[src/rtl/mc_ctrl.sv]
// rtl/mc_ctrl.sv - multi-cycle MIPS control FSM (optional perf counters: MC_CTRL_PERF_EN)
module mc_ctrl #(
    parameter int TIMEOUT = 255,
    parameter int TO_W    = 8
) (
    input  logic       clk,
    input  logic       rst_n,
    input  logic [5:0] dec_inst,
    input  logic       alu_zero,
    input  logic       alu_ovf,
    input  logic       imem_ready,
    input  logic       dmem_ready,
    output logic       imem_req,
    output logic       dmem_req,
    output logic       dmem_we,
    output logic       ir_we,
    output logic       pc_we,
    output logic [1:0] pc_src,
    output logic       reg_we,
    output logic [1:0] reg_dst,
    output logic [1:0] wb_src,
    output logic [2:0] alu_op,
    output logic       alu_imm,
    output logic       ext_sign,
    output logic       halted,
    output logic       bus_err
`ifdef MC_CTRL_PERF_EN
    ,
    output logic [31:0] cyc_cnt,
    output logic [31:0] ret_cnt
`endif
);

    // Instruction codes as produced by the decoder.
    localparam logic [5:0] INST_NOP   = 6'd0;
    localparam logic [5:0] INST_ADDU  = 6'd1;
    localparam logic [5:0] INST_SUBU  = 6'd2;
    localparam logic [5:0] INST_SLT   = 6'd3;
    localparam logic [5:0] INST_ORI   = 6'd4;
    localparam logic [5:0] INST_LUI   = 6'd5;
    localparam logic [5:0] INST_ADDI  = 6'd6;
    localparam logic [5:0] INST_ADDIU = 6'd7;
    localparam logic [5:0] INST_LW    = 6'd8;
    localparam logic [5:0] INST_SW    = 6'd9;
    localparam logic [5:0] INST_BEQ   = 6'd10;
    localparam logic [5:0] INST_J     = 6'd11;
    localparam logic [5:0] INST_JAL   = 6'd12;
    localparam logic [5:0] INST_JR    = 6'd13;
    localparam logic [5:0] INST_HLT   = 6'd14;

    localparam logic [TO_W-1:0] TO_VAL = TO_W'(TIMEOUT);

    typedef enum logic [2:0] {
        S_IDLE, S_FETCH, S_DECODE, S_EXEC, S_MEM, S_WB, S_HALT
    } state_t;

    state_t          state, state_nx;
    logic [TO_W-1:0] wd_cnt;
    logic            waiting, ready_sel, wd_fire;
    logic            is_rtype, is_lw, is_sw;
    logic [2:0]      op_d;
    logic            imm_d, sign_d;

    always_comb begin
        waiting   = (state == S_FETCH) || (state == S_MEM);
        ready_sel = (state == S_FETCH) ? imem_ready : dmem_ready;
        // A ready seen in the limit cycle takes priority over the timeout.
        wd_fire   = waiting && !ready_sel && (TIMEOUT != 0) && (wd_cnt == TO_VAL);
        is_rtype  = (dec_inst == INST_ADDU) || (dec_inst == INST_SUBU) || (dec_inst == INST_SLT);
        is_lw     = (dec_inst == INST_LW);
        is_sw     = (dec_inst == INST_SW);
    end

    always_comb begin
        op_d   = 3'd0;
        imm_d  = 1'b0;
        sign_d = 1'b0;
        case (dec_inst)
            INST_SUBU: op_d = 3'd1;
            INST_SLT:  op_d = 3'd3;
            INST_ORI: begin
                op_d  = 3'd2;
                imm_d = 1'b1;
            end
            INST_LUI: begin
                op_d  = 3'd4;
                imm_d = 1'b1;
            end
            INST_ADDI, INST_ADDIU, INST_LW, INST_SW: begin
                imm_d  = 1'b1;
                sign_d = 1'b1;
            end
            INST_BEQ: begin
                op_d   = 3'd1;
                sign_d = 1'b1;
            end
            default: ;
        endcase
    end

    always_ff @(posedge clk or negedge rst_n) begin
        if (!rst_n) begin
            state <= S_IDLE;
        end else begin
            state <= state_nx;
        end
    end

    // Counter is zero on every entry to FETCH/MEM because it clears whenever not stalling.
    always_ff @(posedge clk or negedge rst_n) begin
        if (!rst_n) begin
            wd_cnt <= '0;
        end else if (waiting && !ready_sel) begin
            if (wd_cnt != '1) begin
                wd_cnt <= wd_cnt + TO_W'(1);
            end
        end else begin
            wd_cnt <= '0;
        end
    end

    always_ff @(posedge clk or negedge rst_n) begin
        if (!rst_n) begin
            bus_err <= 1'b0;
        end else if (wd_fire) begin
            bus_err <= 1'b1;
        end
    end

    always_comb begin
        state_nx = state;
        imem_req = 1'b0;
        dmem_req = 1'b0;
        dmem_we  = 1'b0;
        ir_we    = 1'b0;
        pc_we    = 1'b0;
        pc_src   = 2'd0;
        reg_we   = 1'b0;
        reg_dst  = 2'd0;
        wb_src   = 2'd0;
        alu_op   = 3'd0;
        alu_imm  = 1'b0;
        ext_sign = 1'b0;
        halted   = 1'b0;
        case (state)
            S_IDLE: state_nx = S_FETCH;
            S_FETCH: begin
                imem_req = 1'b1;
                if (imem_ready) begin
                    ir_we    = 1'b1;
                    pc_we    = 1'b1;
                    state_nx = S_DECODE;
                end else if (wd_fire) begin
                    state_nx = S_HALT;
                end
            end
            S_DECODE: begin
                case (dec_inst)
                    INST_J: begin
                        pc_we    = 1'b1;
                        pc_src   = 2'd2;
                        state_nx = S_FETCH;
                    end
                    // PC already holds PC+4 here, so the link value is ready.
                    INST_JAL: begin
                        pc_we    = 1'b1;
                        pc_src   = 2'd2;
                        reg_we   = 1'b1;
                        reg_dst  = 2'd2;
                        wb_src   = 2'd2;
                        state_nx = S_FETCH;
                    end
                    INST_JR: begin
                        pc_we    = 1'b1;
                        pc_src   = 2'd3;
                        state_nx = S_FETCH;
                    end
                    INST_HLT: state_nx = S_HALT;
                    INST_NOP: state_nx = S_FETCH;
                    default:  state_nx = S_EXEC;
                endcase
            end
            S_EXEC: begin
                alu_op   = op_d;
                alu_imm  = imm_d;
                ext_sign = sign_d;
                if (dec_inst == INST_BEQ) begin
                    pc_we    = alu_zero;
                    pc_src   = 2'd1;
                    state_nx = S_FETCH;
                end else if (is_lw || is_sw) begin
                    state_nx = S_MEM;
                end else if ((dec_inst == INST_ADDI) && alu_ovf) begin
                    state_nx = S_FETCH;
                end else begin
                    state_nx = S_WB;
                end
            end
            S_MEM: begin
                alu_op   = op_d;
                alu_imm  = imm_d;
                ext_sign = sign_d;
                dmem_req = 1'b1;
                dmem_we  = is_sw;
                if (dmem_ready) begin
                    state_nx = is_sw ? S_FETCH : S_WB;
                end else if (wd_fire) begin
                    state_nx = S_HALT;
                end
            end
            S_WB: begin
                alu_op   = op_d;
                alu_imm  = imm_d;
                ext_sign = sign_d;
                reg_we   = 1'b1;
                reg_dst  = {1'b0, is_rtype};
                wb_src   = {1'b0, is_lw};
                state_nx = S_FETCH;
            end
            S_HALT: halted = 1'b1;
            default: state_nx = S_IDLE;
        endcase
    end

`ifdef MC_CTRL_PERF_EN
    always_ff @(posedge clk or negedge rst_n) begin
        if (!rst_n) begin
            cyc_cnt <= 32'd0;
            ret_cnt <= 32'd0;
        end else begin
            if ((state != S_IDLE) && (state != S_HALT)) begin
                cyc_cnt <= cyc_cnt + 32'd1;
            end
            if (((state == S_DECODE) || (state == S_EXEC) || (state == S_MEM) || (state == S_WB))
                && (state_nx == S_FETCH)) begin
                ret_cnt <= ret_cnt + 32'd1;
            end
        end
    end
`endif

endmodule

[config.mk]
export PLATFORM = asap7
export DESIGN_NAME = mc_ctrl
export DESIGN_NICKNAME = d
export VERILOG_FILES = /design/src/rtl/mc_ctrl.sv
export SDC_FILE = /design/constraint.sdc
export NUM_CORES = 1
export LEC_CHECK = 0
export CORE_ASPECT_RATIO = 2
export CORE_MARGIN = 1.5
export CORE_UTILIZATION = 45
export CORNER = TC
export DETAILED_ROUTE_END_ITERATION = 6
export DONT_BUFFER_PORTS = 1
export PLACE_DENSITY = 0.71
export SYNTH_ARGS = -nofsm -noshare
export SYNTH_HDL_FRONTEND = slang
export SYNTH_SLANG_ARGS = --single-unit
[constraint.sdc]
# times in ps, capacitances in fF
create_clock -name clk -period 320 [get_ports clk]
set_input_delay 16 -clock clk [delete_from_list [all_inputs] [get_ports clk]]
set_output_delay 16 -clock clk [all_outputs]
set_load 2 [all_outputs]
==> impl_metrics.yaml, run 1 <==
status:
  outcome: "finished clean"
finish:
  multiInputGateArea_um2: 9.42
  num_antenna_cells: 0
  final_common_cell: "AND3x1"
  nNetsFinal: 151
  syn_to_final_growth_pct: 16.2
  nFillCells: 190
  instances_no_fill: 196
  drive_gt1_frac: 0.268
  fin_area_um2: 17.4
  final-seq-area_um2: 4.55
  layout_common_cells: "AND3x1, DFFASRHQNx1, TIEHIx1, INVx1"
timing:
  whs_ps: 1.24
  finalSetupViolations: 0
  fin_crit_sh: 0.914
  worst_slack_ps: 27.4
  rsz0062_at_grt: "false"
  slew_violations: 0
  period_needed_ps: 293
  fin_skew_ps: 2.84
  fin_tns_setup_ps: 0
  max_freq_mhz: 3420
  timing.final.hold_violations: 0
  max-slew-margin-rel: 0.772
  tightest_slew_ps: 72.9
floorplan:
  coreArea_um2: 31.7
  dieArea_um2: 79.1
  dieWidth_um: 7.08
  rows: 29
  die_h_um: 11.2
  num_io_pins: 31
  initial_core_util: 0.473
drt:
  drt-initial-drc-count: 11
  ant_nets: 0
  wl_um: 351
  first_pass_iters: 2
  via_per_inst: 6.16
  vias: 1208
  wire_per_inst_um: 1.79
  drc: 0
clock_network:
  clk_latency_ps: 41
  cts_tree: "done"
  clock_path_buffers: 2
  path_clk_slew_ps: 23
  cts_inserted_buffers: 3
  cts.sinks: 12
  clockRootBuffer: "BUFx2"
  htree_levels: 1
yosys:
  synth-seq-area-share: 0.303
  synth_warnings: 1
  synthCells: 124
  synth_cell_types: 30
  syn_area_um2: 15.0
  avgSynthCellArea_um2: 0.121
  yosys_register_bits: 12
setup_path:
  worstPathRequired_ps: 304
  end_kind: "primary output"
  path_max_fanout: 9
  crit_type: "register to primary output"
  crit_arrival_ps: 277
  cp-start-kind: "register"
power:
  p_leak_uw: 0.0121
  powerDensity_nw_per_um2: 10800
  vdd_ir_drop_max_uv: 2280
flow_run:
  cap_violations: 0
grt:
  grt_pass1_vias: 1169
  overflow: 0
  grt_pass1_wl_um: 563
  grt_max_degree: 13
  grtUsageTotal: 0.0557
worst_hold_path:
  min_path_type: "primary input to register"
placed_design:
  dp_hpwl_um: 287
  globalplace.congestion: 0.576
  io_buffers: 0
  placed_cell_area_um2: 16.8
  dp.cells: 189
  dp_slack_ps: 72.8
worst max-delay path, stage by stage (launching register included):
cell         delay (ps)
DFFASRHQNx1          89
INVx2                33
AND3x1               37
AND4x1               41
AND2x2               33
per-layer routing:
metal	part of all wire	wire length (um)	track usage	up-vias
M1	-	-	-	460
M2	0.26	93	0.0809	651
M3	0.57	201	0.132	75
M4	0.097	34	0.0274	22
M5	0.063	22	0.0265	0
M6	0	0	0	0
M7	0	0	0	-
area by class of cell:
class / instances / area share
clock buffer: 4 / 0.0226
inverter: 12 / 0.0318
multi-input combinational: 94 / 0.540
sequential: 12 / 0.261
tap: 58 / 0.0970
tie: 12 / 0.0301
timing repair buffer: 4 / 0.0176
registers in the layout, summed over array words and instances, names as in the netlist:
name / cells
state: 3
bus_err: 1
wd_cnt: 8
final timing paths:
path                             from        end  slack, ps  cells past startpoint
max                          state[1]  wb_src[1]         27                      4
min                        dmem_ready   state[1]          1                      3
max reg2reg                  state[1]  wd_cnt[6]         66                      4
min reg2reg                 wd_cnt[7]  wd_cnt[7]         76                      2
max in group asynchronous       rst_n   state[0]        297                      3
min in group asynchronous       rst_n    bus_err          4                      3
Yosys cell counts:
| library cell | count | area, um^2 |
|---|---|---|
| AND2x2 | 9 | 0.787 |
| AND3x1 | 14 | 1.22 |
| AND3x2 | 1 | 0.102 |
| AND4x1 | 5 | 0.510 |
| AND5x1 | 2 | 0.233 |
| AO21x1 | 9 | 0.787 |
| AO221x1 | 2 | 0.292 |
| AO32x1 | 1 | 0.117 |
| AOI211x1 | 1 | 0.175 |
| AOI21x1 | 1 | 0.117 |
| BUFx2 | 4 | 0.292 |
| BUFx6f | 1 | 0.146 |
| DFFASRHQNx1 | 12 | 4.55 |
| INVx1 | 10 | 0.437 |
| INVx2 | 2 | 0.117 |
| NAND2x1 | 7 | 0.612 |
| NAND2x2 | 1 | 0.146 |
| NOR2x1 | 9 | 0.787 |
| NOR3x2 | 1 | 0.292 |
| OA211x2 | 4 | 0.467 |
| OA21x2 | 5 | 0.510 |
| OAI21x1 | 1 | 0.117 |
| OAI22x1 | 2 | 0.292 |
| OR2x2 | 3 | 0.262 |
| OR3x1 | 9 | 0.787 |
| OR3x2 | 1 | 0.102 |
| OR4x1 | 4 | 0.408 |
| OR5x2 | 1 | 0.131 |
| TIEHIx1 | 1 | 0.0437 |
| XOR2x2 | 1 | 0.160 |
report_power, final:
part / total [uW] / internal (uW) / leakage, uW / switching (uW)
Combinational: 99.0 / 41.4 / 0.00987 / 57.5
Clock: 34.4 / 20.0 / 0.000443 / 14.4
Sequential: 54.2 / 41.5 / 0.00177 / 12.7
Total: 187 / 103 / 0.0121 / 84.6
cells by family (layout without fill, tap and decap cells):
| logic type | Yosys count | after routing | synth area share |
|---|---|---|---|
| other | 1 | 12 | 0.00292 |
| xor gates and xnor gates | 1 | 1 | 0.0107 |
| and+or+nand+nor | 67 | 67 | 0.426 |
| DFF | 12 | 12 | 0.303 |
| buffers and inverters | 17 | 20 | 0.0661 |
| AOI/OAI and AO/OA | 26 | 26 | 0.191 |
stage by stage:
step	utilization	total power, uW
final	0.550	187
after global routing	0.550	195
after global placement	0.531	151
after detailed placement	0.531	152
after floorplan	-	146
after CTS	0.550	188
what timing repair did:
action | 4_1_cts | 5_1_grt
hold buffers | 3 | 0
setup buffers | 0 | 0
hold endpoints to repair | 12 | 0
setup endpoints to repair | 0 | 0
resized for setup | 0 | 0
(Power assumes the default switching activity.)
==> run 2: changes to the inputs <==
--- a/config.mk
+++ b/config.mk
@@ -7,3 +7,3 @@
 export LEC_CHECK = 0
-export CORE_ASPECT_RATIO = 2
+export CORE_ASPECT_RATIO = 0.8
 export CORE_MARGIN = 1.5
==> constraint.sdc (replaced) <==
# times in ps, capacitances in fF
create_clock -name clk -period 320 [get_ports clk]
set_input_delay 64 -clock clk [delete_from_list [all_inputs] [get_ports clk]]
set_output_delay 64 -clock clk [all_outputs]
set_load 2 [all_outputs]
==> run 2 against run 1 <==
  * Sequential share of layout area up 1.1 points
  * Cell count down 11%
  * Die area fell by 2.4%
  * Worst hold slack better by 19 ps
  * Clock power is 33% lower
  * Register-to-register slack better by 6 ps
  * Clock skew down 0.41 ps
  * Global-route usage fell by 0.43 points
  * Critical path depth unchanged
  * Worst setup slack worse by 13 ps
  * Utilization down 1.4 points
  * Count of clock-buffer cells in the layout fell by 1
==> impl_metrics.yaml, run 2 (synthesis gave the netlist of run 1 again) <==
finish:
  nNetsFinal: 152
  num_antenna_cells: 0
  final_common_cell: "AND3x1"
  largest_reg_flops: 8
  syn_to_final_growth_pct: 11.6
  layout_common_cells: "AND3x1, DFFASRHQNx1, TIEHIx1, INVx1"
  utilization: 0.536
  final-seq-area_um2: 4.55
  largest_register: "wd_cnt"
  fin_area_um2: 16.7
  nFillCells: 182
  top_regs: "wd_cnt: 8 flops, state: 3 flops, bus_err: 1 flops"
  drive_gt1_frac: 0.268
  multiInputGateArea_um2: 9.42
clock_network:
  clockRootBuffer: "BUFx2"
  clk_latency_ps: 40
  cts.sinks: 12
  ctsResizeCount: 0
  htree_levels: 1
  clock_path_buffers: 2
  cts_inserted_buffers: 3
  cts_tree: "done"
  path_clk_slew_ps: 20
setup_path:
  crit_type: "register to primary output"
  path_max_fanout: 10
  cp_cell_sequence: "INVx2 -> AND3x1 -> AND4x1 -> AO221x1"
  crit_slowest_cell: "DFFASRHQNx1"
  cp-start-kind: "register"
  worstPathRequired_ps: 256
  end_kind: "primary output"
  crit_arrival_ps: 242
  max_stage_delay_ps: 67
grt:
  grt_max_degree: 13
  grt_pass1_vias: 1106
  grtUsageTotal: 0.0514
  grt_pass1_wl_um: 517
  overflow: 0
timing:
  rsz0062_at_grt: "false"
  finalSetupViolations: 0
  max-slew-margin-rel: 0.796
  whs_ps: 20.3
  fin_skew_ps: 2.43
  max_freq_mhz: 3270
  period_needed_ps: 306
  timing.final.hold_violations: 0
  fin_tns_setup_ps: 0
  slew_violations: 0
  tightest_slew_ps: 65.4
  fin_crit_sh: 0.955
placed_design:
  globalplace.congestion: 0.488
  dp_hpwl_um: 266
  placed_cell_area_um2: 16.2
  io_buffers: 0
floorplan:
  initial_core_util: 0.480
  coreArea_um2: 31.2
  rows: 18
  dieWidth_um: 9.46
  dieArea_um2: 77.2
  die_h_um: 8.16
  num_io_pins: 31
drt:
  dr_wl_m3_um: 140
  vias: 1201
  drc: 0
  drt-m2-wl_um: 115
  drt-initial-drc-count: 56
  wire_per_inst_um: 1.87
  wl_um: 325
  wl_m4_um: 47
  via_per_inst: 6.90
  first_pass_iters: 3
  ant_nets: 0
worst_hold_path:
  min_path_type: "primary input to asynchronous set/reset pin"
power:
  powerDensity_nw_per_um2: 10800
  p_leak_uw: 0.0121
  vdd_ir_drop_max_uv: 2480
flow_run:
  cap_violations: 0
status:
  outcome: "finished clean"
[run 2: cell count changes in the layout (fill, tap and decap cells not counted)]
cell / previous run / this run
BUFx2: 6 / 4
BUFx3: 1 / 4
BUFx8: 1 / 0
[run 2: through the flow]
step,setup WS (ps),total power (uW),cells
floorplan,44.0,146,135
global placement,50.0,150,167
detailed placement,46.3,151,167
CTS,1.55,177,172
global route,7.21,189,174
finish,14.2,181,174
[run 2: power breakdown]
| group | internal [uW] | switching [uW] |
|---|---|---|
| Sequential | 41.5 | 7.14 |
| Combinational | 47.0 | 62.7 |
| Clock | 9.67 | 13.2 |
| Total | 98.1 | 83.1 |
[run 2: worst max-delay path: cells and delay by family (launching register included)]
| kind | cells | cell delay, ps |
|---|---|---|
| simple gates | 2 | 69 |
| compound gates | 1 | 37 |
| buf+inv | 1 | 27 |
| flops | 1 | 67 |
[run 2: repair_timing]
item | in CTS | in global routing
hold endpoints to repair | 12 | 0
setup buffers | 1 | 2
endpoints found under the setup margin | 1 | 11
hold buffers | 1 | 0
[run 2: layout make-up]
class | instances | share of cell area
sequential | 12 | 0.272
multi-input combinational | 94 | 0.563
timing repair buffer | 5 | 0.0253
tie | 12 | 0.0314
tap | 36 | 0.0627
clock buffer | 3 | 0.0131
inverter | 12 | 0.0331
[run 2: worst paths after layout]
| check | start | endpoint | slack [ps] | depth (start not counted) |
|---|---|---|---|---|
| max in group asynchronous | rst_n | bus_err | 281 | 1 |
| hold reg to reg | wd_cnt[7] | wd_cnt[7] | 77 | 2 |
| setup / recovery | state[0] | pc_we | 14 | 4 |
| setup reg to reg | wd_cnt[0] | state[2] | 71 | 4 |
| hold / removal | rst_n | wd_cnt[7] | 20 | 1 |
| min in group clk | dmem_ready | state[1] | 52 | 3 |
[run 2: metal layers]
layer	GRT usage	part of all wire	vias to the layer above
M1	-	-	461
M2	0.114	0.35	620
M3	0.0913	0.43	97
M4	0.0319	0.14	23
M5	0.0170	0.065	0
M6	0	0	0
M7	0	0	-
==> run 3: changes to the inputs <==
ABC_AREA = 1   (was default)
clock period = 393 ps   (was 320 ps; I/O delays follow)
==> run 3 against run 2 <==
  * Non-clock buffer count decreased by 5
  * Wire length down 1.8%
  * Worst hold slack worse by 8.2 ps
  * Register-to-register slack better by 66 ps
  * Combinational power down 95%
  * Synthesized cell count grew 10%
  * Sequential power decreased by 56%
  * Via count is 6.2% lower
  * Die area rose by 8.0%
  * Critical path type unchanged
  * Highest routed layer unchanged
==> impl_metrics.yaml, run 3 <==
status:
  outcome: "finished clean"
drt:
  wl_um: 319
  ant_nets: 0
  vias: 1127
  drt-initial-drc-count: 13
  via_per_inst: 6.09
  wire_per_inst_um: 1.72
  drc: 0
  first_pass_iters: 3
setup_path:
  crit_buf_inv: 2
  worstPathRequired_ps: 314
  crit_slowest_cell: "DFFASRHQNx1"
  cp_cell_sequence: "INVx3 -> NAND2x2 -> NOR2x1 -> INVx1 -> NOR2x2 -> NOR2x2 -> NAND2x2"
  cp-start-kind: "register"
  crit_arrival_ps: 285
  end_kind: "primary output"
  crit_type: "register to primary output"
  crit_family: "simple AND/OR/NAND/NOR gates"
  max_stage_delay_ps: 97
  path_max_fanout: 8
yosys:
  yosys_register_bits: 12
  synthCells: 137
  synth_top_area_cell: "DFFASRHQNx1"
  syn_area_um2: 16.9
  synth_top_area_frac: 0.270
  synth_ff_type: "DFFASRHQNx1"
  synth_warnings: 1
  synthTopCellsByCount: "INVx1, NOR2x1, AO21x1"
  async_flop_share: 1.00
  avgSynthCellArea_um2: 0.123
  netlist_top_cells_area: "DFFASRHQNx1, NOR2x1, AO21x1"
  yosysMostFrequentCell: "INVx1"
  synth-seq-area-share: 0.270
  synth_cell_types: 27
clock_network:
  cts.sinks: 12
  cts_inserted_buffers: 3
  hold_buffers: 0
  postCtsSetupBuffers: 0
  clockRootBuffer: "BUFx2"
  clk_latency_ps: 40
  clock_path_buffers: 2
  ctsResizeCount: 0
  cts_tree: "done"
  path_clk_slew_ps: 20
  htree_levels: 1
finish:
  nNetsFinal: 161
  final_common_cell: "INVx1"
  largest_register: "wd_cnt"
  layout_common_cells: "INVx1, NOR2x1, AO21x1, DFFASRHQNx1, TIEHIx1"
  num_antenna_cells: 0
  drive_gt1_frac: 0.259
  syn_to_final_growth_pct: 7.88
  top_regs: "wd_cnt: 8 flops, state: 3 flops, bus_err: 1 flops"
  largest_reg_flops: 8
grt:
  overflow: 0
  grt_pass1_wl_um: 501
  globalRoutem4Util: 0.0292
  use_m3: 0.0846
  grtUsagem2: 0.0973
  grt_max_degree: 13
  grt.busiest_layer: "M2"
  grtUsageTotal: 0.0467
  grt_pass1_vias: 1098
power:
  p_leak_uw: 0.0142
  vdd_ir_drop_max_uv: 927
  powerDensity_nw_per_um2: 2490
timing:
  timing.final.hold_violations: 0
  slew_violations: 0
  finalSetupViolations: 0
  rsz0062_at_grt: "false"
  tightest_slew_ps: 103
  fin_crit_sh: 0.924
  fin_skew_ps: 2.56
  period_needed_ps: 363
  worst_slack_ps: 29.8
  fin_tns_setup_ps: 0
  max-slew-margin-rel: 0.677
  max_freq_mhz: 2750
floorplan:
  dieArea_um2: 83.4
  die_h_um: 8.47
  dieWidth_um: 9.84
  initial_core_util: 0.483
  rows: 19
  num_io_pins: 31
  coreArea_um2: 34.9
worst_hold_path:
  min_path_type: "primary input to asynchronous set/reset pin"
flow_run:
  cap_violations: 0
placed_design:
  globalplace.congestion: 0.483
  dp_slack_ps: 77.4
  io_buffers: 0
  dp_hpwl_um: 282
-- run 3: cells by family after synthesis --
| family | share of synthesized area |
|---|---|
| simple gates | 0.424 |
| buf+inv | 0.0978 |
| xor+xnor | 0.0285 |
| other cells | 0.00260 |
| compound gates | 0.177 |
| flops | 0.270 |
-- run 3: layout make-up --
| type | count | area [um^2] |
|---|---|---|
| clock buffer | 3 | 0.219 |
| fill | 177 | 16.7 |
| inverter | 24 | 1.17 |
| multi-input combinational | 96 | 10.6 |
| sequential | 12 | 4.55 |
| tap | 38 | 1.11 |
| tie | 12 | 0.525 |
-- run 3: metal layers --
metal / share of wire / routed length [um] / vias up
M2: 0.35 / 112 / 585
M4: 0.13 / 43 / 24
M3: 0.41 / 131 / 77
M5: 0.097 / 31 / 0
M6: 0 / 0 / 0
M7: 0 / 0 / -
M1: - / - / 441
-- run 3: final timing paths --
path                              from         to  slack (ps)  cells past startpoint
setup / recovery              state[1]      pc_we          30                      7
max in group asynchronous        rst_n  wd_cnt[2]         366                      0
hold / removal                   rst_n  wd_cnt[5]          12                      0
hold reg to reg                bus_err    bus_err          76                      2
setup reg to reg              state[1]   state[2]         138                      7
min in group clk           dec_inst[1]   state[0]          44                      2
-- run 3: worst reg2reg max path, stage delays in order (launching register included) --
cell,delay [ps]
DFFASRHQNx1,97
INVx3,28
NOR2x2,19
NAND3x2,25
NAND2x2,22
NOR2x2,21
AOI21x1,14
OAI21x1,13
-- run 3: stage by stage --
| step | util | hold WS, ps | cell area [um^2] | total power, uW | instances |
|---|---|---|---|---|---|
| final | 0.521 | 12.0 | 18.2 | 45.3 | 185 |
| after global routing | 0.521 | 8.79 | 18.2 | 47.3 | 185 |
| after CTS | 0.521 | 11.2 | 18.2 | 45.6 | 185 |
| after detailed placement | 0.515 | 57.7 | 18.0 | 27.5 | 182 |
| after global placement | 0.515 | 57.8 | 18.0 | 27.4 | 182 |
| after floorplan | - | 57.4 | 17.3 | 27.7 | 148 |
-- run 3: power breakdown --
part | switching, uW | internal (uW)
clock network | 10.5 | 7.88
registers | 0 | 21.2
logic | 4.12 | 1.53
total | 14.6 | 30.6
